This design was run with a modified .lib file in place of the original IHP SG13G2 PDK's. Gate delays, capacitances and power were changed (see the excerpt below), so these are not the results of the original IHP SG13G2. The PDK's .lef, .gds and wire RC files are unchanged.

<file path="src/rtl/xgmii_err_sched_if.sv">
// Bus bundle between the XGMII loopback error scheduler and its environment:
// TX control lanes and configuration in, strobe, status and statistics out.
interface xgmii_err_sched_if #(
    parameter int CNT_W = 64
);
    logic [7:0]       xgmii_txc;
    logic             cfg_load;
    logic [1:0]       cfg_mode;
    logic [15:0]      cfg_period;
    logic [7:0]       cfg_burst;
    logic [15:0]      cfg_thresh;
    logic [15:0]      cfg_seed;
    logic             corrupt_strobe;
    logic             in_frame;
    logic             cfg_pending;
    logic [CNT_W-1:0] pkts_detected;
    logic [CNT_W-1:0] corrupted_pkts;
    logic [CNT_W-1:0] short_pkts;

    modport master (
        output xgmii_txc, cfg_load, cfg_mode, cfg_period, cfg_burst, cfg_thresh, cfg_seed,
        input  corrupt_strobe, in_frame, cfg_pending, pkts_detected, corrupted_pkts, short_pkts
    );

    modport slave (
        input  xgmii_txc, cfg_load, cfg_mode, cfg_period, cfg_burst, cfg_thresh, cfg_seed,
        output corrupt_strobe, in_frame, cfg_pending, pkts_detected, corrupted_pkts, short_pkts
    );
endinterface

</file>
<file path="src/rtl/xgmii_err_sched.sv">
// XGMII loopback error scheduler. Tracks frame boundaries on the TX control
// lanes, decides per frame (off / periodic / pseudo-random / burst) whether the
// frame is corrupted, and pulses corrupt_strobe on beat OFFSET of chosen frames.
// Every output is registered from the current txc sample, so all outputs lag
// xgmii_txc by exactly one cycle; the injector delays its data path to match.
module xgmii_err_sched #(
    parameter int          OFFSET    = 3,
    parameter int          CNT_W     = 64,
    parameter logic [15:0] LFSR_SEED = 16'hACE1
) (
    input  logic              clk,
    input  logic              reset,
    xgmii_err_sched_if.slave  bus
);

    typedef enum logic {
        IDLE  = 1'b0,
        FRAME = 1'b1
    } state_t;

    localparam logic [7:0]       OFFSET_B = 8'(OFFSET);
    localparam logic [CNT_W-1:0] CNT_ONE  = CNT_W'(1);

    // Galois LFSR, x^16+x^14+x^13+x^11+1, shifting right.
    function automatic logic [15:0] lfsr_step(input logic [15:0] v);
        lfsr_step = {1'b0, v[15:1]} ^ (v[0] ? 16'hB400 : 16'h0000);
    endfunction

    state_t state_q, state_d;

    // Frame tracking and strobe
    logic             in_frame_q, in_frame_d;
    logic             strobe_q, strobe_d;
    logic [7:0]       beat_q, beat_d;
    logic             sel_q, sel_d;
    logic             done_q, done_d;

    // Decision state
    logic [15:0]      lfsr_q, lfsr_d;
    logic [15:0]      ic_q, ic_d;
    logic [7:0]       bc_q, bc_d;

    // Active configuration
    logic [1:0]       mode_q, mode_d;
    logic [15:0]      period_q, period_d;
    logic [7:0]       burst_q, burst_d;
    logic [15:0]      thresh_q, thresh_d;

    // Deferred configuration
    logic             pending_q, pending_d;
    logic [1:0]       sh_mode_q, sh_mode_d;
    logic [15:0]      sh_period_q, sh_period_d;
    logic [7:0]       sh_burst_q, sh_burst_d;
    logic [15:0]      sh_thresh_q, sh_thresh_d;
    logic [15:0]      sh_seed_q, sh_seed_d;

    // Statistics
    logic [CNT_W-1:0] pkts_q, pkts_d;
    logic [CNT_W-1:0] corr_q, corr_d;
    logic [CNT_W-1:0] short_q, short_d;

    // Frame boundary events seen on this cycle's txc sample
    logic start_ev;
    logic end_ev;
    assign start_ev = (state_q == IDLE)  && (bus.xgmii_txc != 8'hFF);
    assign end_ev   = (state_q == FRAME) && (bus.xgmii_txc != 8'h00);

    // Interval wrap point: a period of 0 behaves as 1
    logic [15:0] p_last;
    logic        ic_wrap;
    logic [7:0]  bc_load;
    assign p_last  = ((period_q == 16'd0) ? 16'd1 : period_q) - 16'd1;
    assign ic_wrap = (ic_q == p_last);
    assign bc_load = ic_wrap ? burst_q : bc_q;

    // A load arriving this cycle takes precedence over the shadow copy
    logic [1:0]  ld_mode;
    logic [15:0] ld_period;
    logic [7:0]  ld_burst;
    logic [15:0] ld_thresh;
    logic [15:0] ld_seed;
    logic        apply_cfg;
    assign ld_mode   = bus.cfg_load ? bus.cfg_mode   : sh_mode_q;
    assign ld_period = bus.cfg_load ? bus.cfg_period : sh_period_q;
    assign ld_burst  = bus.cfg_load ? bus.cfg_burst  : sh_burst_q;
    assign ld_thresh = bus.cfg_load ? bus.cfg_thresh : sh_thresh_q;
    assign ld_seed   = bus.cfg_load ? bus.cfg_seed   : sh_seed_q;
    assign apply_cfg = ((state_q == IDLE) && !start_ev && bus.cfg_load) ||
                       (end_ev && (pending_q || bus.cfg_load));

    // State register
    always_ff @(posedge clk) begin
        if (!reset) begin
            state_q <= IDLE;
        end else begin
            state_q <= state_d;
        end
    end

    // Next-state: enter FRAME on any non-idle lane pattern, leave on any control lane
    always_comb begin
        state_d = state_q;
        unique case (state_q)
            IDLE:    if (start_ev) state_d = FRAME;
            FRAME:   if (end_ev)   state_d = IDLE;
            default: state_d = IDLE;
        endcase
    end

    // Outputs and datapath: per-frame decision, beat tracking, strobe, statistics, config
    always_comb begin
        in_frame_d  = in_frame_q;
        strobe_d    = 1'b0;
        beat_d      = beat_q;
        sel_d       = sel_q;
        done_d      = done_q;
        lfsr_d      = lfsr_q;
        ic_d        = ic_q;
        bc_d        = bc_q;
        mode_d      = mode_q;
        period_d    = period_q;
        burst_d     = burst_q;
        thresh_d    = thresh_q;
        pending_d   = pending_q;
        sh_mode_d   = sh_mode_q;
        sh_period_d = sh_period_q;
        sh_burst_d  = sh_burst_q;
        sh_thresh_d = sh_thresh_q;
        sh_seed_d   = sh_seed_q;
        pkts_d      = pkts_q;
        corr_d      = corr_q;
        short_d     = short_q;

        if (start_ev) begin
            in_frame_d = 1'b1;
            beat_d     = 8'd1;
            done_d     = 1'b0;
            sel_d      = 1'b0;
            unique case (mode_q)
                2'd1: begin
                    sel_d = ic_wrap;
                    ic_d  = ic_wrap ? 16'd0 : ic_q + 16'd1;
                end
                2'd2: begin
                    sel_d  = (lfsr_q < thresh_q);
                    lfsr_d = lfsr_step(lfsr_q);
                end
                2'd3: begin
                    ic_d  = ic_wrap ? 16'd0 : ic_q + 16'd1;
                    sel_d = (bc_load != 8'd0);
                    bc_d  = (bc_load != 8'd0) ? bc_load - 8'd1 : bc_load;
                end
                default: sel_d = 1'b0;
            endcase
        end else if (state_q == FRAME) begin
            if (beat_q != 8'hFF) begin
                beat_d = beat_q + 8'd1;
            end
            if (sel_q && !done_q && (beat_q == OFFSET_B)) begin
                strobe_d = 1'b1;
                done_d   = 1'b1;
                corr_d   = corr_q + CNT_ONE;
            end
            if (end_ev) begin
                pkts_d = pkts_q + CNT_ONE;
                if (sel_q && !done_q && (beat_q != OFFSET_B)) begin
                    short_d = short_q + CNT_ONE;
                end
            end
        end else begin
            in_frame_d = 1'b0;
        end

        // Loads during a frame (or on its start beat) are parked in the shadow
        if (bus.cfg_load) begin
            sh_mode_d   = bus.cfg_mode;
            sh_period_d = bus.cfg_period;
            sh_burst_d  = bus.cfg_burst;
            sh_thresh_d = bus.cfg_thresh;
            sh_seed_d   = bus.cfg_seed;
        end
        if (end_ev) begin
            pending_d = 1'b0;
        end else if (bus.cfg_load && ((state_q == FRAME) || start_ev)) begin
            pending_d = 1'b1;
        end

        if (apply_cfg) begin
            mode_d   = ld_mode;
            period_d = ld_period;
            burst_d  = ld_burst;
            thresh_d = ld_thresh;
            lfsr_d   = (ld_seed == 16'd0) ? LFSR_SEED : ld_seed;
            ic_d     = 16'd0;
            bc_d     = 8'd0;
        end
    end

    // Control, decision and statistics registers
    always_ff @(posedge clk) begin
        if (!reset) begin
            in_frame_q <= 1'b0;
            strobe_q   <= 1'b0;
            beat_q     <= 8'd0;
            sel_q      <= 1'b0;
            done_q     <= 1'b0;
            lfsr_q     <= LFSR_SEED;
            ic_q       <= 16'd0;
            bc_q       <= 8'd0;
            mode_q     <= 2'd0;
            period_q   <= 16'd1;
            burst_q    <= 8'd0;
            thresh_q   <= 16'd0;
            pending_q  <= 1'b0;
            pkts_q     <= '0;
            corr_q     <= '0;
            short_q    <= '0;
        end else begin
            in_frame_q <= in_frame_d;
            strobe_q   <= strobe_d;
            beat_q     <= beat_d;
            sel_q      <= sel_d;
            done_q     <= done_d;
            lfsr_q     <= lfsr_d;
            ic_q       <= ic_d;
            bc_q       <= bc_d;
            mode_q     <= mode_d;
            period_q   <= period_d;
            burst_q    <= burst_d;
            thresh_q   <= thresh_d;
            pending_q  <= pending_d;
            pkts_q     <= pkts_d;
            corr_q     <= corr_d;
            short_q    <= short_d;
        end
    end

    // Shadow config is only consumed while pending is set, so it needs no reset
    always_ff @(posedge clk) begin
        sh_mode_q   <= sh_mode_d;
        sh_period_q <= sh_period_d;
        sh_burst_q  <= sh_burst_d;
        sh_thresh_q <= sh_thresh_d;
        sh_seed_q   <= sh_seed_d;
    end

    assign bus.corrupt_strobe = strobe_q;
    assign bus.in_frame       = in_frame_q;
    assign bus.cfg_pending    = pending_q;
    assign bus.pkts_detected  = pkts_q;
    assign bus.corrupted_pkts = corr_q;
    assign bus.short_pkts     = short_q;

endmodule

</file>
<file path="src/flat_wrapper.sv">
// flat-port wrapper written by rule: the top's interface ports become plain ports
module xgmii_err_sched_flat 
#(
    parameter int          OFFSET    = 3,
    parameter int          CNT_W     = 64,
    parameter logic [15:0] LFSR_SEED = 16'hACE1
)
  (clk, reset, bus_xgmii_txc, bus_cfg_load, bus_cfg_mode, bus_cfg_period, bus_cfg_burst, bus_cfg_thresh, bus_cfg_seed, bus_corrupt_strobe, bus_in_frame, bus_cfg_pending, bus_pkts_detected, bus_corrupted_pkts, bus_short_pkts);
  xgmii_err_sched_if #(.CNT_W(CNT_W)) bus_i ();
  input  logic clk;
  input  logic reset;
  input wire logic [$bits(bus_i.xgmii_txc)-1:0] bus_xgmii_txc;
  input wire logic [$bits(bus_i.cfg_load)-1:0] bus_cfg_load;
  input wire logic [$bits(bus_i.cfg_mode)-1:0] bus_cfg_mode;
  input wire logic [$bits(bus_i.cfg_period)-1:0] bus_cfg_period;
  input wire logic [$bits(bus_i.cfg_burst)-1:0] bus_cfg_burst;
  input wire logic [$bits(bus_i.cfg_thresh)-1:0] bus_cfg_thresh;
  input wire logic [$bits(bus_i.cfg_seed)-1:0] bus_cfg_seed;
  output wire logic [$bits(bus_i.corrupt_strobe)-1:0] bus_corrupt_strobe;
  output wire logic [$bits(bus_i.in_frame)-1:0] bus_in_frame;
  output wire logic [$bits(bus_i.cfg_pending)-1:0] bus_cfg_pending;
  output wire logic [$bits(bus_i.pkts_detected)-1:0] bus_pkts_detected;
  output wire logic [$bits(bus_i.corrupted_pkts)-1:0] bus_corrupted_pkts;
  output wire logic [$bits(bus_i.short_pkts)-1:0] bus_short_pkts;
  assign bus_i.xgmii_txc = bus_xgmii_txc;
  assign bus_i.cfg_load = bus_cfg_load;
  assign bus_i.cfg_mode = bus_cfg_mode;
  assign bus_i.cfg_period = bus_cfg_period;
  assign bus_i.cfg_burst = bus_cfg_burst;
  assign bus_i.cfg_thresh = bus_cfg_thresh;
  assign bus_i.cfg_seed = bus_cfg_seed;
  assign bus_corrupt_strobe = bus_i.corrupt_strobe;
  assign bus_in_frame = bus_i.in_frame;
  assign bus_cfg_pending = bus_i.cfg_pending;
  assign bus_pkts_detected = bus_i.pkts_detected;
  assign bus_corrupted_pkts = bus_i.corrupted_pkts;
  assign bus_short_pkts = bus_i.short_pkts;
  xgmii_err_sched #(.OFFSET(OFFSET), .CNT_W(CNT_W), .LFSR_SEED(LFSR_SEED)) u_core (.clk(clk), .reset(reset), .bus(bus_i));
endmodule
</file>
<file path="config.mk">
export PLATFORM = ihp-sg13g2
export DESIGN_NAME = xgmii_err_sched_flat
export DESIGN_NICKNAME = d
export VERILOG_FILES = /design/src/rtl/xgmii_err_sched_if.sv /design/src/rtl/xgmii_err_sched.sv /design/src/flat_wrapper.sv
export SDC_FILE = /design/constraint.sdc
export NUM_CORES = 1
export LEC_CHECK = 0
export BUFFER_PORTS_ARGS = -buffer_cell sg13g2_buf_2
export CORE_AREA = 17 17 255 258
export DETAILED_ROUTE_END_ITERATION = 12
export DIE_AREA = 0 0 272 275
export LIB_FILES = /design/modified/sg13g2_stdcell_typ_1p20V_25C.lib
export PLACE_DENSITY_LB_ADDON = 0.12
export SETUP_SLACK_MARGIN = 0.5
export SLEW_MARGIN = 20
export SYNTH_ARGS = -nofsm -noshare
export SYNTH_HDL_FRONTEND = slang
export SYNTH_SLANG_ARGS = --single-unit
</file>
<file path="constraint.sdc">
create_clock -name clk -period 3.45 [get_ports clk]
set_clock_uncertainty 0.2 [all_clocks]
set_input_delay 0.5175 -clock clk [delete_from_list [all_inputs] [get_ports clk]]
set_output_delay 0.5175 -clock clk [all_outputs]
set_load 0.02 [all_outputs]
</file>
<file path="ihp-sg13g2_excerpts/config.mk">
# Excerpt of ihp-sg13g2/config.mk
# A value set with ?= is a default, which the design's own settings replace.
export DONT_USE_CELLS += \
sg13g2_lgcp_1 \
sg13g2_sighold \
sg13g2_slgcp_1 \
sg13g2_dfrbp_2
export CORE_MARGIN ?= 17.5
export PLACE_DENSITY ?= 0.65
export MIN_ROUTING_LAYER    ?= Metal2
export MAX_ROUTING_LAYER    ?= Metal5
</file>
<file path="ihp-sg13g2_excerpts/tech.lef">
# Excerpt of ihp-sg13g2/lef/sg13g2_tech.lef
LAYER Metal2
  TYPE ROUTING ;
  DIRECTION VERTICAL ;
  PITCH 0.48 ;
  WIDTH 0.20 ;
END Metal2
LAYER Metal3
  TYPE ROUTING ;
  DIRECTION HORIZONTAL ;
  PITCH 0.42 ;
  WIDTH 0.20 ;
END Metal3
LAYER Metal4
  TYPE ROUTING ;
  DIRECTION VERTICAL ;
  PITCH 0.48 ;
  WIDTH 0.20 ;
END Metal4
LAYER Metal5
  TYPE ROUTING ;
  DIRECTION HORIZONTAL ;
  PITCH 0.42 ;
  WIDTH 0.20 ;
END Metal5
# Excerpt of ihp-sg13g2/lef/sg13g2_stdcell.lef
SITE CoreSite
  CLASS CORE ;
  SIZE 0.48 BY 3.78 ;
END CoreSite
</file>
<file path="ihp-sg13g2_excerpts/setRC.tcl">
# Excerpt of ihp-sg13g2/setRC.tcl
# Resistance in kohm and capacitance in pF, per um of wire. Final timing uses extracted values instead.
set_layer_rc -layer Metal2 -resistance 2.53519E-03 -capacitance 1.69121E-04
set_layer_rc -layer Metal3 -resistance 1.54329E-03 -capacitance 1.82832E-04
set_layer_rc -layer Metal4 -resistance 6.31424E-04 -capacitance 1.66454E-04
set_layer_rc -layer Metal5 -resistance 6.84051E-04 -capacitance 8.57431E-05
set_wire_rc -signal -resistance 2.07259E-03 -capacitance 1.73072E-04
set_wire_rc -clock -resistance 2.48603E-03 -capacitance 1.44812E-04
</file>
<file path="ihp-sg13g2_excerpts/modified/cells.lib">
/* Modified .lib (not the original IHP SG13G2 values) */
/* Excerpt of the modified library that the flow read. Cells: for some kinds of gate, the type with
   the most instances after synthesis (run 1). Some cells of the worst setup path after layout (run
   1) are included. Delay tables are given for some arcs of that path, cut to the rows and columns
   near its slews and loads. Of an arc's conditions, only those that set its delay on the path are
   kept. Further tables are examples, with their first few index points only. Everything else is
   left out. */
/* /design/modified/sg13g2_stdcell_typ_1p20V_25C.lib (modified) */
library (sg13g2_stdcell_typ_1p20V_25C) {
  delay_model : table_lookup;
  capacitive_load_unit (1,pf);
  leakage_power_unit : "1pW";
  time_unit : "1ns";
  voltage_unit : "1V";
  nom_voltage : 1.2;
  power_lut_template (POWER_7x7ds1) {
    variable_1 : input_transition_time;
    variable_2 : total_output_net_capacitance;
  }
  lu_table_template (TIMING_DELAY_7x7ds1) {
    variable_1 : input_net_transition;
    variable_2 : total_output_net_capacitance;
  }
  power_lut_template (passive_POWER_7x1ds1) {
    variable_1 : input_transition_time;
  }
  cell (sg13g2_a21oi_1) {
    area : 9.072;
    cell_leakage_power : 151.11;
    pin (Y) {
      direction : "output";
      function : "!((A1*A2)+B1)";
    }
    pin (A1) {
      direction : "input";
      capacitance : 0.00280295;
    }
    pin (A2) {
      direction : "input";
      capacitance : 0.00283603;
    }
    pin (B1) {
      direction : "input";
      capacitance : 0.00267681;
    }
  }
  cell (sg13g2_a221oi_1) {
    area : 14.5152;
    pin (Y) {
      direction : "output";
      function : "!((A1*A2)+(B1*B2)+C1)";
      timing () {
        related_pin : "C1";
        timing_sense : negative_unate;
        timing_type : combinational;
        when : "(!A1 * !A2 * B1 * !B2)";
        cell_fall (TIMING_DELAY_7x7ds1) {
          index_1 ("0.0186, 0.0966, 0.174");
          index_2 ("0.001, 0.0234");
          values ( \
            "0.0213912, 0.0651602", \
            "0.0427093, 0.104756", \
            "0.0542241, 0.134595" \
          );
        }
      }
    }
    pin (A1) {
      direction : "input";
      capacitance : 0.00275889;
    }
    pin (A2) {
      direction : "input";
      capacitance : 0.0027923;
    }
    pin (B1) {
      direction : "input";
      capacitance : 0.00271981;
    }
    pin (B2) {
      direction : "input";
      capacitance : 0.00280915;
    }
    pin (C1) {
      direction : "input";
      capacitance : 0.00265599;
    }
  }
  cell (sg13g2_and2_1) {
    area : 9.072;
    cell_leakage_power : 378.428;
    pin (X) {
      direction : "output";
      function : "(A*B)";
      timing () {
        related_pin : "A";
        timing_sense : positive_unate;
        timing_type : combinational;
        cell_rise (TIMING_DELAY_7x7ds1) {
          index_1 ("0.0186, 0.0966");
          index_2 ("0.001, 0.0234");
          values ( \
            "0.0629826, 0.128328", \
            "0.0935628, 0.159833" \
          );
        }
      }
    }
    pin (A) {
      direction : "input";
      capacitance : 0.00251713;
    }
    pin (B) {
      direction : "input";
      capacitance : 0.00251076;
    }
  }
  cell (sg13g2_buf_1) {
    area : 7.2576;
    cell_leakage_power : 215.118;
    pin (X) {
      direction : "output";
      function : "A";
    }
    pin (A) {
      direction : "input";
      capacitance : 0.00215022;
    }
  }
  cell (sg13g2_buf_2) {
    area : 9.072;
    pin (X) {
      direction : "output";
      function : "A";
      timing () {
        related_pin : "A";
        timing_sense : positive_unate;
        timing_type : combinational;
        cell_rise (TIMING_DELAY_7x7ds1) {
          index_1 ("0.0186, 0.0966, 0.174, 0.3294");
          index_2 ("0.001, 0.0468");
          values ( \
            "0.0684033, 0.153966", \
            "0.11408, 0.200962", \
            "0.143634, 0.232323", \
            "0.186406, 0.280255" \
          );
        }
      }
    }
    pin (A) {
      direction : "input";
      capacitance : 0.0024883;
    }
  }
  cell (sg13g2_dfrbpq_1) {
    area : 48.9888;
    cell_leakage_power : 827.036;
    pin (Q) {
      direction : "output";
      function : "IQ";
      timing () {
        related_pin : "CLK";
        timing_sense : non_unate;
        timing_type : rising_edge;
        cell_fall (TIMING_DELAY_7x7ds1) {
          index_1 ("0.0186, 0.0966, 0.174");
          index_2 ("0.039, 0.0648");
          values ( \
            "0.311976, 0.3851", \
            "0.360452, 0.433537", \
            "0.392728, 0.465791" \
          );
        }
      }
    }
    pin (CLK) {
      direction : "input";
      capacitance : 0.00276968;
      internal_power () {
        rise_power (passive_POWER_7x1ds1) {
          index_1 ("0.0186, 0.0966");
          values ( \
            "0.0174539, 0.0168436" \
          );
        }
      }
    }
    pin (D) {
      direction : "input";
      capacitance : 0.00141962;
    }
    pin (RESET_B) {
      direction : "input";
      capacitance : 0.00508666;
    }
    ff (IQ,IQN) {
      clear : "RESET_B'";
      clocked_on : "CLK";
      next_state : "D";
    }
  }
  cell (sg13g2_inv_1) {
    area : 5.4432;
    cell_leakage_power : 139.867;
    pin (Y) {
      direction : "output";
      function : "!(A)";
      timing () {
        related_pin : "A";
        timing_sense : negative_unate;
        timing_type : combinational;
        cell_rise (TIMING_DELAY_7x7ds1) {
          index_1 ("0.0186, 0.0966, 0.174");
          index_2 ("0.001, 0.0234");
          values ( \
            "0.0222099, 0.0916887", \
            "0.0430201, 0.137569", \
            "0.053416, 0.173912" \
          );
        }
      }
    }
    pin (A) {
      direction : "input";
      capacitance : 0.00352696;
    }
  }
  cell (sg13g2_mux2_1) {
    area : 18.144;
    cell_leakage_power : 495.141;
    pin (X) {
      direction : "output";
      function : "(!S*A0)+(S*A1)";
      timing () {
        related_pin : "A0";
        timing_sense : positive_unate;
        timing_type : combinational;
        cell_rise (TIMING_DELAY_7x7ds1) {
          index_1 ("0.0186, 0.0966, 0.174");
          index_2 ("0.001, 0.0234, 0.039");
          values ( \
            "0.0847611, 0.160528, 0.208152", \
            "0.122863, 0.198986, 0.246714", \
            "0.14879, 0.225872, 0.273753" \
          );
        }
      }
    }
    pin (A0) {
      direction : "input";
      capacitance : 0.00314202;
    }
    pin (A1) {
      direction : "input";
      capacitance : 0.00325961;
    }
    pin (S) {
      direction : "input";
      capacitance : 0.00570685;
    }
  }
  cell (sg13g2_nand2_1) {
    area : 7.2576;
    cell_leakage_power : 125.931;
    pin (Y) {
      direction : "output";
      function : "!(A*B)";
    }
    pin (A) {
      direction : "input";
      capacitance : 0.00317452;
    }
    pin (B) {
      direction : "input";
      capacitance : 0.00327593;
    }
  }
  cell (sg13g2_nand3_1) {
    area : 9.072;
    pin (Y) {
      direction : "output";
      function : "!(A*B*C)";
      timing () {
        related_pin : "B";
        timing_sense : negative_unate;
        timing_type : combinational;
        cell_fall (TIMING_DELAY_7x7ds1) {
          index_1 ("0.174, 0.3294");
          index_2 ("0.001, 0.0234, 0.039");
          values ( \
            "0.124404, 0.328448, 0.45113", \
            "0.154209, 0.398, 0.530207" \
          );
        }
      }
    }
    pin (A) {
      direction : "input";
      capacitance : 0.00316775;
    }
    pin (B) {
      direction : "input";
      capacitance : 0.00331044;
    }
    pin (C) {
      direction : "input";
      capacitance : 0.00327709;
    }
  }
  cell (sg13g2_nor2_1) {
    area : 7.2576;
    cell_leakage_power : 164.189;
    pin (Y) {
      direction : "output";
      function : "!(A+B)";
      internal_power () {
        related_pin : "B";
        rise_power (POWER_7x7ds1) {
          index_1 ("0.0186, 0.0966");
          index_2 ("0.001, 0.0234");
          values ( \
            "0.0029629, 0.00351708", \
            "0.00285225, 0.00318111" \
          );
        }
      }
    }
    pin (A) {
      direction : "input";
      capacitance : 0.00383126;
    }
    pin (B) {
      direction : "input";
      capacitance : 0.00367802;
    }
  }
  cell (sg13g2_nor4_2) {
    area : 21.7728;
    pin (Y) {
      direction : "output";
      function : "!(A+B+C+D)";
      timing () {
        related_pin : "C";
        timing_sense : negative_unate;
        timing_type : combinational;
        cell_rise (TIMING_DELAY_7x7ds1) {
          index_1 ("0.0186, 0.0966");
          index_2 ("0.001, 0.0468");
          values ( \
            "0.0759364, 0.3042", \
            "0.095587, 0.325882" \
          );
        }
      }
    }
    pin (A) {
      direction : "input";
      capacitance : 0.00725619;
    }
    pin (B) {
      direction : "input";
      capacitance : 0.00720362;
    }
    pin (C) {
      direction : "input";
      capacitance : 0.0071468;
    }
    pin (D) {
      direction : "input";
      capacitance : 0.0069728;
    }
  }
  cell (sg13g2_o21ai_1) {
    area : 9.072;
    cell_leakage_power : 316.6;
    pin (Y) {
      direction : "output";
      function : "!((A1+A2)*B1)";
      timing () {
        related_pin : "A1";
        timing_sense : negative_unate;
        timing_type : combinational;
        cell_rise (TIMING_DELAY_7x7ds1) {
          index_1 ("0.0186, 0.0966, 0.174");
          index_2 ("0.001, 0.0234");
          values ( \
            "0.0882308, 0.295188", \
            "0.12586, 0.337962", \
            "0.150327, 0.37457" \
          );
        }
      }
    }
    pin (A1) {
      direction : "input";
      capacitance : 0.00289953;
    }
    pin (A2) {
      direction : "input";
      capacitance : 0.00287292;
    }
    pin (B1) {
      direction : "input";
      capacitance : 0.00276028;
    }
  }
  cell (sg13g2_or4_1) {
    area : 14.5152;
    cell_leakage_power : 163.824;
    pin (X) {
      direction : "output";
      function : "(A+B+C+D)";
      timing () {
        related_pin : "C";
        timing_sense : positive_unate;
        timing_type : combinational;
        cell_fall (TIMING_DELAY_7x7ds1) {
          index_1 ("0.0966, 0.174, 0.3294, 0.6408");
          index_2 ("0.001, 0.0234, 0.039");
          values ( \
            "0.191865, 0.279143, 0.320768", \
            "0.213231, 0.301363, 0.343039", \
            "0.247228, 0.338341, 0.380683", \
            "0.297217, 0.393971, 0.437515" \
          );
        }
      }
    }
    pin (A) {
      direction : "input";
      capacitance : 0.00274312;
    }
    pin (B) {
      direction : "input";
      capacitance : 0.00264698;
    }
    pin (C) {
      direction : "input";
      capacitance : 0.00261225;
    }
    pin (D) {
      direction : "input";
      capacitance : 0.00252523;
    }
  }
  cell (sg13g2_tiehi) {
    area : 7.2576;
    cell_leakage_power : 166.069;
    pin (L_HI) {
      direction : "output";
      function : "1";
    }
  }
  cell (sg13g2_xnor2_1) {
    area : 14.5152;
    cell_leakage_power : 278.517;
    pin (Y) {
      direction : "output";
      function : "!(A^B)";
      timing () {
        related_pin : "A";
        timing_sense : non_unate;
        timing_type : combinational;
        cell_rise (TIMING_DELAY_7x7ds1) {
          index_1 ("0.0186, 0.0966, 0.174");
          index_2 ("0.001, 0.0234, 0.039");
          values ( \
            "0.0386212, 0.132355, 0.196206", \
            "0.0581758, 0.155194, 0.219304", \
            "0.0703235, 0.174921, 0.239585" \
          );
        }
      }
      internal_power () {
        related_pin : "B";
        rise_power (POWER_7x7ds1) {
          index_1 ("0.0186, 0.0966, 0.174");
          index_2 ("0.001, 0.0234, 0.039");
          values ( \
            "0.00882967, 0.00879298, 0.00859265", \
            "0.00845539, 0.00863038, 0.00858786", \
            "0.00846159, 0.00864586, 0.00858482" \
          );
        }
      }
    }
    pin (A) {
      direction : "input";
      capacitance : 0.0053407;
    }
    pin (B) {
      direction : "input";
      capacitance : 0.00483389;
    }
  }
}
</file>
Results with the modified .lib:
Cells and area after synthesis (run 1), for the excerpt's cell types
Cells by type: dfrbpq_1 (count 346, area 16950.1 um2); nor2_1 (count 282, area 2046.6 um2); buf_1 (count 178, area 1291.9 um2); xnor2_1 (count 117, area 1698.3 um2); nand2_1 (count 114, area 827.4 um2); a21oi_1 (count 76, area 689.5 um2); nand3_1 (count 76, area 689.5 um2); mux2_1 (count 74, area 1342.7 um2); and2_1 (count 59, area 535.2 um2); o21ai_1 (count 46, area 417.3 um2); inv_1 (count 44, area 239.5 um2); buf_2 (count 29, area 263.1 um2); or4_1 (count 8, area 116.1 um2); nor4_2 (count 6, area 130.6 um2); a221oi_1 (count 6, area 87.1 um2); tiehi (count 1, area 7.3 um2); types not in the excerpt (20) (count 419, area 5127.0 um2); all cells (count 1881, area 32459.1 um2).

Slew, load and delay along the final worst setup path (run 1)
With extracted wires. A load is pins plus wire; the timer also models wire resistance, so a delay can differ from the table's value at that load.

Path kind: register to register. Launch clock arrival: 0.3932 ns.

Arc by arc: dfrbpq_1 (pins CLK->Q, transitions rise->fall, wire delay to the input 0.0000 ns, slew at the input 0.0311 ns, load 0.0418 pF, arc delay 0.3270 ns); or4_1 (pins C->X, transitions fall->fall, wire delay to the input 0.0010 ns, slew at the input 0.1700 ns, load 0.0185 pF, arc delay 0.2808 ns); nor4_2 (pins C->Y, transitions fall->rise, wire delay to the input 0.0001 ns, slew at the input 0.0951 ns, load 0.0201 pF, arc delay 0.1913 ns); nand3_1 (pins B->Y, transitions rise->fall, wire delay to the input 0.0002 ns, slew at the input 0.1857 ns, load 0.0158 pF, arc delay 0.2632 ns); or4_1 (pins C->X, transitions fall->fall, wire delay to the input 0.0001 ns, slew at the input 0.2120 ns, load 0.0053 pF, arc delay 0.2386 ns); nand4_1 (pins D->Y, transitions fall->rise, wire delay to the input 0.0000 ns, slew at the input 0.0503 ns, load 0.0062 pF, arc delay 0.0828 ns); nand4_1 (pins A->Y, transitions rise->fall, wire delay to the input 0.0000 ns, slew at the input 0.0936 ns, load 0.0086 pF, arc delay 0.1876 ns); nor4_2 (pins D->Y, transitions fall->rise, wire delay to the input 0.0001 ns, slew at the input 0.1715 ns, load 0.0262 pF, arc delay 0.2174 ns); buf_2 (pins A->X, transitions rise->rise, wire delay to the input 0.0007 ns, slew at the input 0.2303 ns, load 0.0405 pF, arc delay 0.2366 ns); buf_2 (pins A->X, transitions rise->rise, wire delay to the input 0.0007 ns, slew at the input 0.1157 ns, load 0.0345 pF, arc delay 0.1851 ns); a221oi_1 (pins C1->Y, transitions rise->fall, wire delay to the input 0.0003 ns, slew at the input 0.0987 ns, load 0.0039 pF, arc delay 0.0510 ns); o21ai_1 (pins A1->Y, transitions fall->rise, wire delay to the input 0.0000 ns, slew at the input 0.0762 ns, load 0.0039 pF, arc delay 0.1431 ns).

Arrival time: 2.8014 ns. Required time: 3.4696 ns. Setup slack: 0.6682 ns.

Results with the modified .lib:
==> results of run 1 <==
[area by class of cell]
| class | count | area, um2 |
|---|---|---|
| inverter | 44 | 240 |
| tie | 346 | 2510 |
| sequential | 346 | 17000 |
| clock buffer | 58 | 2430 |
| fill | 2669 | 17900 |
| multi-input combinational | 1260 | 13300 |
| timing repair buffer | 378 | 3270 |
[flip-flops by register name, summed over array words and instances (netlist names), 2 cells and up]
| register | cells |
|---|---|
| u_core.beat_q | 8 |
| u_core.bus.pkts_detected | 64 |
| u_core.sh_thresh_q | 16 |
| u_core.sh_mode_q | 2 |
| u_core.bc_q | 8 |
| u_core.bus.corrupted_pkts | 64 |
| u_core.lfsr_q | 16 |
| u_core.sh_seed_q | 16 |
| u_core.period_q | 16 |
| u_core.ic_q | 16 |
| u_core.thresh_q | 16 |
| u_core.burst_q | 8 |
| u_core.bus.short_pkts | 64 |
| u_core.sh_period_q | 16 |
| u_core.mode_q | 2 |
| u_core.sh_burst_q | 8 |
[layer usage]
layer   track usage  up-vias
Metal5            0        -
Metal4     0.000898        0
Metal3        0.156      191
Metal1            -     7212
Metal2        0.263     5977
[per-stage QoR]
stage | std cells | instance area, um2 | total power (W)
final | 2432 | 38700 | 0.0132
after global routing | 2432 | 38700 | 0.0135
after CTS | 2421 | 38600 | 0.0133
after detailed placement | 2358 | 36100 | 0.00945
after global placement | 2358 | 36100 | 0.00944
after floorplan | 2226 | 35000 | 0.00934
[cell usage in the layout (no fill, tap or decap), types with 8 or more instances in the layout]
cell type  Yosys  routed
a21oi_1       76      76
a22oi_1       13      13
and2_1        59      59
and3_1        25      25
and4_1        25      25
buf_1        178     104
buf_16         0      49
buf_2         29     271
buf_8         13      10
dfrbpq_1     346     346
inv_1         44      44
mux2_1        74      74
nand2_1      114     114
nand2b_1      24      24
nand3_1       76      76
nand3b_1      14      14
nand4_1       57      57
nor2_1       282     282
nor2b_1       19      19
nor3_1        70      69
nor4_1        18      17
o21ai_1       46      46
or4_1          8       8
tiehi          1     346
xnor2_1      117     117
xor2_1       101     101
[worst paths after layout]
path / endpoint / slack, ns / cells past startpoint
hold reg to reg: u_core.bus.cfg_pending / 0.16 / 2
setup reg to reg: u_core.bc_q[5] / 0.67 / 11
hold / removal: u_core.bus.cfg_pending / 0.16 / 2
setup / recovery: u_core.bc_q[5] / 0.67 / 11
[power breakdown]
part           internal, W  switching, W
registers          0.00879     0.0000661
logic             0.000240      0.000290
clock network      0.00271       0.00114
[worst register-to-register path, stage by stage (launching register included)]
cell and delay (ns):
dfrbpq_1 0.33, or4_1 0.28, nor4_2 0.19, nand3_1 0.26
or4_1 0.24, nand4_1 0.08, nand4_1 0.19, nor4_2 0.22
buf_2 0.24, buf_2 0.19, a221oi_1 0.05, o21ai_1 0.14
[Yosys cell counts, drive strengths merged (8+ instances only)]
cell,n,share of area
xor2,101,0.045
inv,44,0.0074
or4,8,0.0036
nand3,76,0.021
o21ai,46,0.013
and4,25,0.011
nand2b,24,0.0067
nor3,75,0.022
nand4,57,0.019
nor4,24,0.010
a22oi,13,0.0043
a21oi,77,0.022
xnor2,117,0.052
dfrbpq,346,0.52
nand2,114,0.025
buf,230,0.062
mux2,74,0.041
and3,26,0.010
nor2,286,0.064
nand3b,14,0.0055
and2,59,0.016
nor2b,20,0.0057
[timing repair]
action                     CTS  global route
setup buffers                5            11
setup endpoints to repair   16            16
pin swaps                    2             6
gates resized for setup      0             4
[kinds of logic after synthesis]
logic type | share of synthesized area
simple gates | 0.226
flops | 0.522
other cells | 0.000224
buf+inv | 0.0692
xor+xnor | 0.0975
mux | 0.0414
compound gates | 0.0431
==> results.md, run 1 <==
- Outcome: complete, no violations
- HP Start: u_core.bus.cfg_pending
- Max-fanout violation count: 0
- WHS: ~0.16 ns
- Worst reg2reg startpoint: u_core.period_q[2]
- MaxCap Viol Count: 0
- Sequential fraction of the synthesis area: 0.522
- Max Slew Vio Count: 0
- Row cnt: 63
- Worst-Margin Slew: approximately 0.5 ns
- Port Buffers: 263
- Crit start category: flop
- Post-synthesis instance total: around 1.9k
- Worst setup margin: between 0.6 and 0.7 ns
- Fin crit share: 0.806
- Metal4 wire len: around 1200 um
- GRT Util Overall: 0.102
- CP Capture Type: flop
- Starting DRC count in detailed routing: roughly 620
- Dpl hpwl: around 48,000 um
- Cts-stage hold buffer count: 0
- Tapcells: 0
- Die Ht: 275 um
- Max FO, Critical Path: 8
- Pre-CTS setup slack: approximately 0.29 ns
- Chip width: between 200 and 300 um
- RSZ-0062 raised after global routing: no
- # DRC: 0
- Starting Density: 0.574
- CTS Buf Count: 53
- I/O pin count: 264
- Vias: ~13k
- Critical path cell sequence: or4_1 -> nor4_2 -> nand3_1 -> or4_1 -> nand4_1 -> nand4_1 -> nor4_2 -> buf_2 -> buf_2 -> a221oi_1 -> o21ai_1
- Hold Fails Final Rpt: 0
- Gpl congestion: ~0.55
- Metal3 WL: roughly 25,000 um
- Worst Path Required: ~3.5 ns
- Post-route ant nets: 0
- Metal2 Wirelength: 34,000 um
- CTS Buffer Depth: 3
- Syn Area/Cell: between 15 and 20 um2
- Largest net degree at the start of global routing: 9
- Worst setup path category: flop to flop
- Vias in the first global route: about 14k
- 1st-pass router iterations: 5
- Class of the worst hold path: flop to flop
- FF+latch count, synth: around 350
- Post-route core utilization: 0.684
- Crit path buf inv count: 2
- Initial antenna violation count: 0
- CP startpoint: u_core.period_q[2]
- Ant. Diodes: 0
- Achievable frequency: approximately 0.36 GHz
- Clock sinks: approximately 350
- Clk Latency, worst-skew pair: roughly 0.40 ns
- Core ar.: approximately 57,000 um2
- Worst-path clk slew: 0.03 ns
- Wirelength, routed: ~60,000 um
- Area grow syn2layout: 19.2%
- Vias per inst: around 5.5
- Worst slew margin: 0.797
- Nets@finish: approximately 2.5k
- H-tree depth: 3
- Worst VDD drop: 6.78 mV
- First-pass GRT wire length: roughly 93,000 um
- Mapped cell area: 32,500 um2
- Leading register cell type out of synthesis: dfrbpq_1
- Wire length per cell: approximately 25 um
- Slowest Stage Delay on Critical Path: around 0.33 ns
- Crit path time final: 2.78 ns
- Leak: 3350 nW
- Worst path top cell family by delay: simple AND/OR/NAND/NOR gates
- Top sig layer: Metal4
- Share of cells above drive strength 1: 0.145
- CTS tree: done
- Final number of setup-violating endpoints: 0
- Synth warn: 1
- Crit-path slowest cell: dfrbpq_1
- Yosys cell types: 36
- Sum of negative setup slack: 0 ns
- Total Die Area: 74,800 um2
- Root Buffer: buf_8
- Global route total overflow: 0
- Pwr dens: 342 nW/um2
- Worst EP arrival: around 2.8 ns
(Power assumes the default switching activity.)
==> inputs of run 2 (changes only) <==
ABC_AREA = 1   (was not set)
CORE_AREA = 17 17 256 259   (was 17 17 255 258)
DIE_AREA = 0 0 273 276   (was 0 0 272 275)
clock period = 2.61 ns   (was 3.45 ns; I/O delays follow)
Results with the modified .lib:
==> results.md, run 2 <==
- Wirelength, routed: 76,800 um (+27%)
- Starting Density: 0.576 (+0.00184)
- Worst-Margin Slew: 0.321 ns (-0.188 ns)
- P_sw: 0.00210 W (+40%)
- Global route total overflow: 0 (unchanged)
- Synth warn: 1 (unchanged)
- Yosys top cell area share: 0.518 (-0.00377)
- Root Buffer: buf_8
- Worst-path clk slew: 0.03 ns (about the same)
- Metal3 WL: 29,500 um (+17%)
- Post-route ant nets: 0 (unchanged)
- Worst VDD drop: 11.9 mV (+76%)
- Worst slew margin: 0.872 (+0.0751)
- Max FO, Critical Path: 2 (-6)
- 1st-pass router iterations: 5 (unchanged)
- Most frequent cells in the layout: 437 x buf_1, 352 x buf_2, 346 x tiehi, 297 x nor2_1, 295 x dfrbpq_1
- Fill count: 2,173 (-19%)
- GRT Util Overall: 0.119 (+0.0168)
- RSZ-0062 raised after global routing: yes
- Vias in the first global route: 17.1k (+25%)
- Ranking of synthesized cells by area: dfrbpq_1 52%, nor2_1 8.6%, nor3_1 7.7%
- MaxCap Viol Count: 0 (unchanged)
- Most frequent cell after synthesis: nor2_1
- Metal4 wire len: 4960 um (+300%)
- Commonest non-fill, non-tap cell in the layout: buf_1
- Core ar.: 56,800 um2 (+0.40%)
- Dpl hpwl: 51,900 um (+8.7%)
- Clock sinks: 346 (unchanged)
- Row cnt: 63 (unchanged)
- Nets@finish: 3,346 (+34%)
- Port Buffers: 263 (unchanged)
- CP Capture Type: flop
- Mapped cell area: 32,700 um2 (+0.73%)
- Gpl congestion: 0.551 (+0.82%)
- Area leader, netlist: dfrbpq_1
- Leak: 2330 nW (-30%)
- H-tree depth: 3 (unchanged)
- Top post-synthesis cells by count: 389 x nor2_1, 346 x dfrbpq_1, 329 x inv_1, 276 x nor3_1, 159 x a21oi_1
- Crit start category: flop
- Crit path time final: 2.91 ns (+0.124 ns)
- Switching share of power: 0.119 (+0.00552)
- Hold Fails Final Rpt: 0 (unchanged)
- # DRC: 0 (unchanged)
- CTS Buffer Depth: 3 (unchanged)
- Achievable frequency: 0.344 GHz (-4.3%)
- Worst EP arrival: 2.95 ns (+0.15 ns)
- Ant. Diodes: 0 (unchanged)
- Max Slew Vio Count: 0 (unchanged)
- Post-route core utilization: 0.808 (+0.125)
- Clk Latency, worst-skew pair: 0.41 ns (about the same)
- Wire length per cell: 23.4 um (-5.6%)
- Violated checks: setup timing
- Largest net degree at the start of global routing: 9 (unchanged)
- Final number of setup-violating endpoints: 76 (+76)
- Total Die Area: 75,300 um2 (+0.73%)
- Final instance area: 45,900 um2 (+19%)
- Int Pwr: 0.0156 W (+33%)
- Sequential share of power: 0.659 (-0.010)
- Worst setup margin: -0.296 ns (-0.964 ns)
- Sequential fraction of the synthesis area: 0.518 (-0.00377)
- Outcome: complete, but fails checks
- FF+latch count, synth: 346 (unchanged)
- Most used cell, CP: buf_1
- I/O pin count: 264 (unchanged)
- Syn Area/Cell: 15.0 um2 (-13%)
- Max-fanout violation count: 0 (unchanged)
- Area grow syn2layout: 40.5%
- Worst Path Required: 2.65 ns (-0.82 ns)
- Initial antenna violation count: 0 (unchanged)
- Slowest Stage Delay on Critical Path: 0.24 ns (-0.09 ns)
- Die Ht: 276 um (+0.36%)
- Placed inst area: 38,600 um2 (+7.0%)
- WHS: 0.0324 ns (-0.125 ns)
- Pre-CTS setup slack: -0.157 ns (-0.446 ns)
- Pwr dens: 385 nW/um2 (+13%)
- Comb pwr share: 0.051 (+0.011)
- Chip width: 273 um (+0.37%)
- Leading register cell type out of synthesis: dfrbpq_1
- Crit-path slowest cell: dfrbpq_2
- Vias per inst: 5.47 (-0.61%)
- Clock network power share: 0.291 (about the same)
- Starting DRC count in detailed routing: 1,228 (+97%)
- Metal2 Wirelength: 42,300 um (+25%)
- Post-synthesis instance total: 2,183 (+16%)
- Fin crit share: 1.11 (+0.307)
- Vias: 17.9k (+34%)
- First-pass GRT wire length: 111,000 um (+19%)
- CTS Buf Count: 53 (unchanged)
- Share of cells above drive strength 1: 0.295 (+0.150)
- Yosys cell types: 38 (+5.6%)
- CTS tree: done
- Tapcells: 0 (unchanged)
- Class of the worst hold path: primary input to flop
- Worst setup path category: flop to flop
## run 2: layout make-up
cell class,count,area (um2),area share
clock buffer,58,2430,0.0530
inverter,336,2010,0.0438
multi-input combinational,1341,14100,0.307
sequential,346,17000,0.371
tie,346,2510,0.0547
timing repair buffer,853,7810,0.170
## run 2: through the flow
stage / setup TNS [ns] / std cells / total power [W]
6_report: -8.58 / 3280 / 0.0177
5_1_grt: -24.33 / 3280 / 0.0180
4_1_cts: -1.72 / 3179 / 0.0176
3_5_place_dp: -2.04 / 2898 / 0.0125
3_3_place_gp: -0.0535 / 2898 / 0.0125
2_1_floorplan: -2.83 / 2528 / 0.0123
## run 2: final timing paths
| path | depth (start not counted) | slack (ns) | to | from |
|---|---|---|---|---|
| worst max-delay path | 26 | -0.30 | u_core.bus.corrupted_pkts[16] | u_core.beat_q[4] |
| worst min-delay path | 3 | 0.03 | u_core.sh_period_q[2] | bus_cfg_period[2] |
| worst max register to register | 26 | -0.30 | u_core.bus.corrupted_pkts[16] | u_core.beat_q[4] |
| worst min register to register | 2 | 0.15 | u_core.bus.in_frame | u_core.bus.in_frame |
## run 2: worst max-delay path: cells and delay by family, from the launching register on
| family | cells | cell delay, ns |
|---|---|---|
| buf+inv | 17 | 1.46 |
| flops | 1 | 0.24 |
| simple gates | 9 | 0.84 |
## run 2: logic make-up (layout without fill, tap and decap cells)
logic type | count (synthesis) | count (layout) | synth area share
other | 1 | 346 | 0.000222
buffers and inverters | 495 | 1247 | 0.105
flip-flops | 346 | 346 | 0.518
multiplexers | 32 | 32 | 0.0178
AND/OR/NAND/NOR | 1078 | 1078 | 0.285
AO/OA/AOI/OAI | 198 | 198 | 0.0593
XOR/XNOR | 33 | 33 | 0.0147
## run 2: layer usage
metal,share of wire,global-route usage
Metal5,0.00034,0
Metal3,0.38,0.174
Metal4,0.065,0.00565
Metal2,0.55,0.310
## run 2: power groups by stage
stage / Sequential [W] / Clock, W / Combinational [W]
6_report: 0.0116 / 0.00514 / 0.000898
5_1_grt: 0.0117 / 0.00535 / 0.000981
4_1_cts: 0.0116 / 0.00516 / 0.000815
3_5_place_dp: 0.0118 / 0 / 0.000761
3_3_place_gp: 0.0117 / 0 / 0.000744
2_1_floorplan: 0.0117 / 0 / 0.000575
## run 2: timing repair
action / CTS / global route
gates cloned: 0 / 0
pin swaps: 99 / 131
setup buffers: 212 / 101
hold buffers: 11 / 0
endpoints found under the hold margin: 12 / 0
setup endpoints to repair: 125 / 232
gates resized for setup: 194 / 290
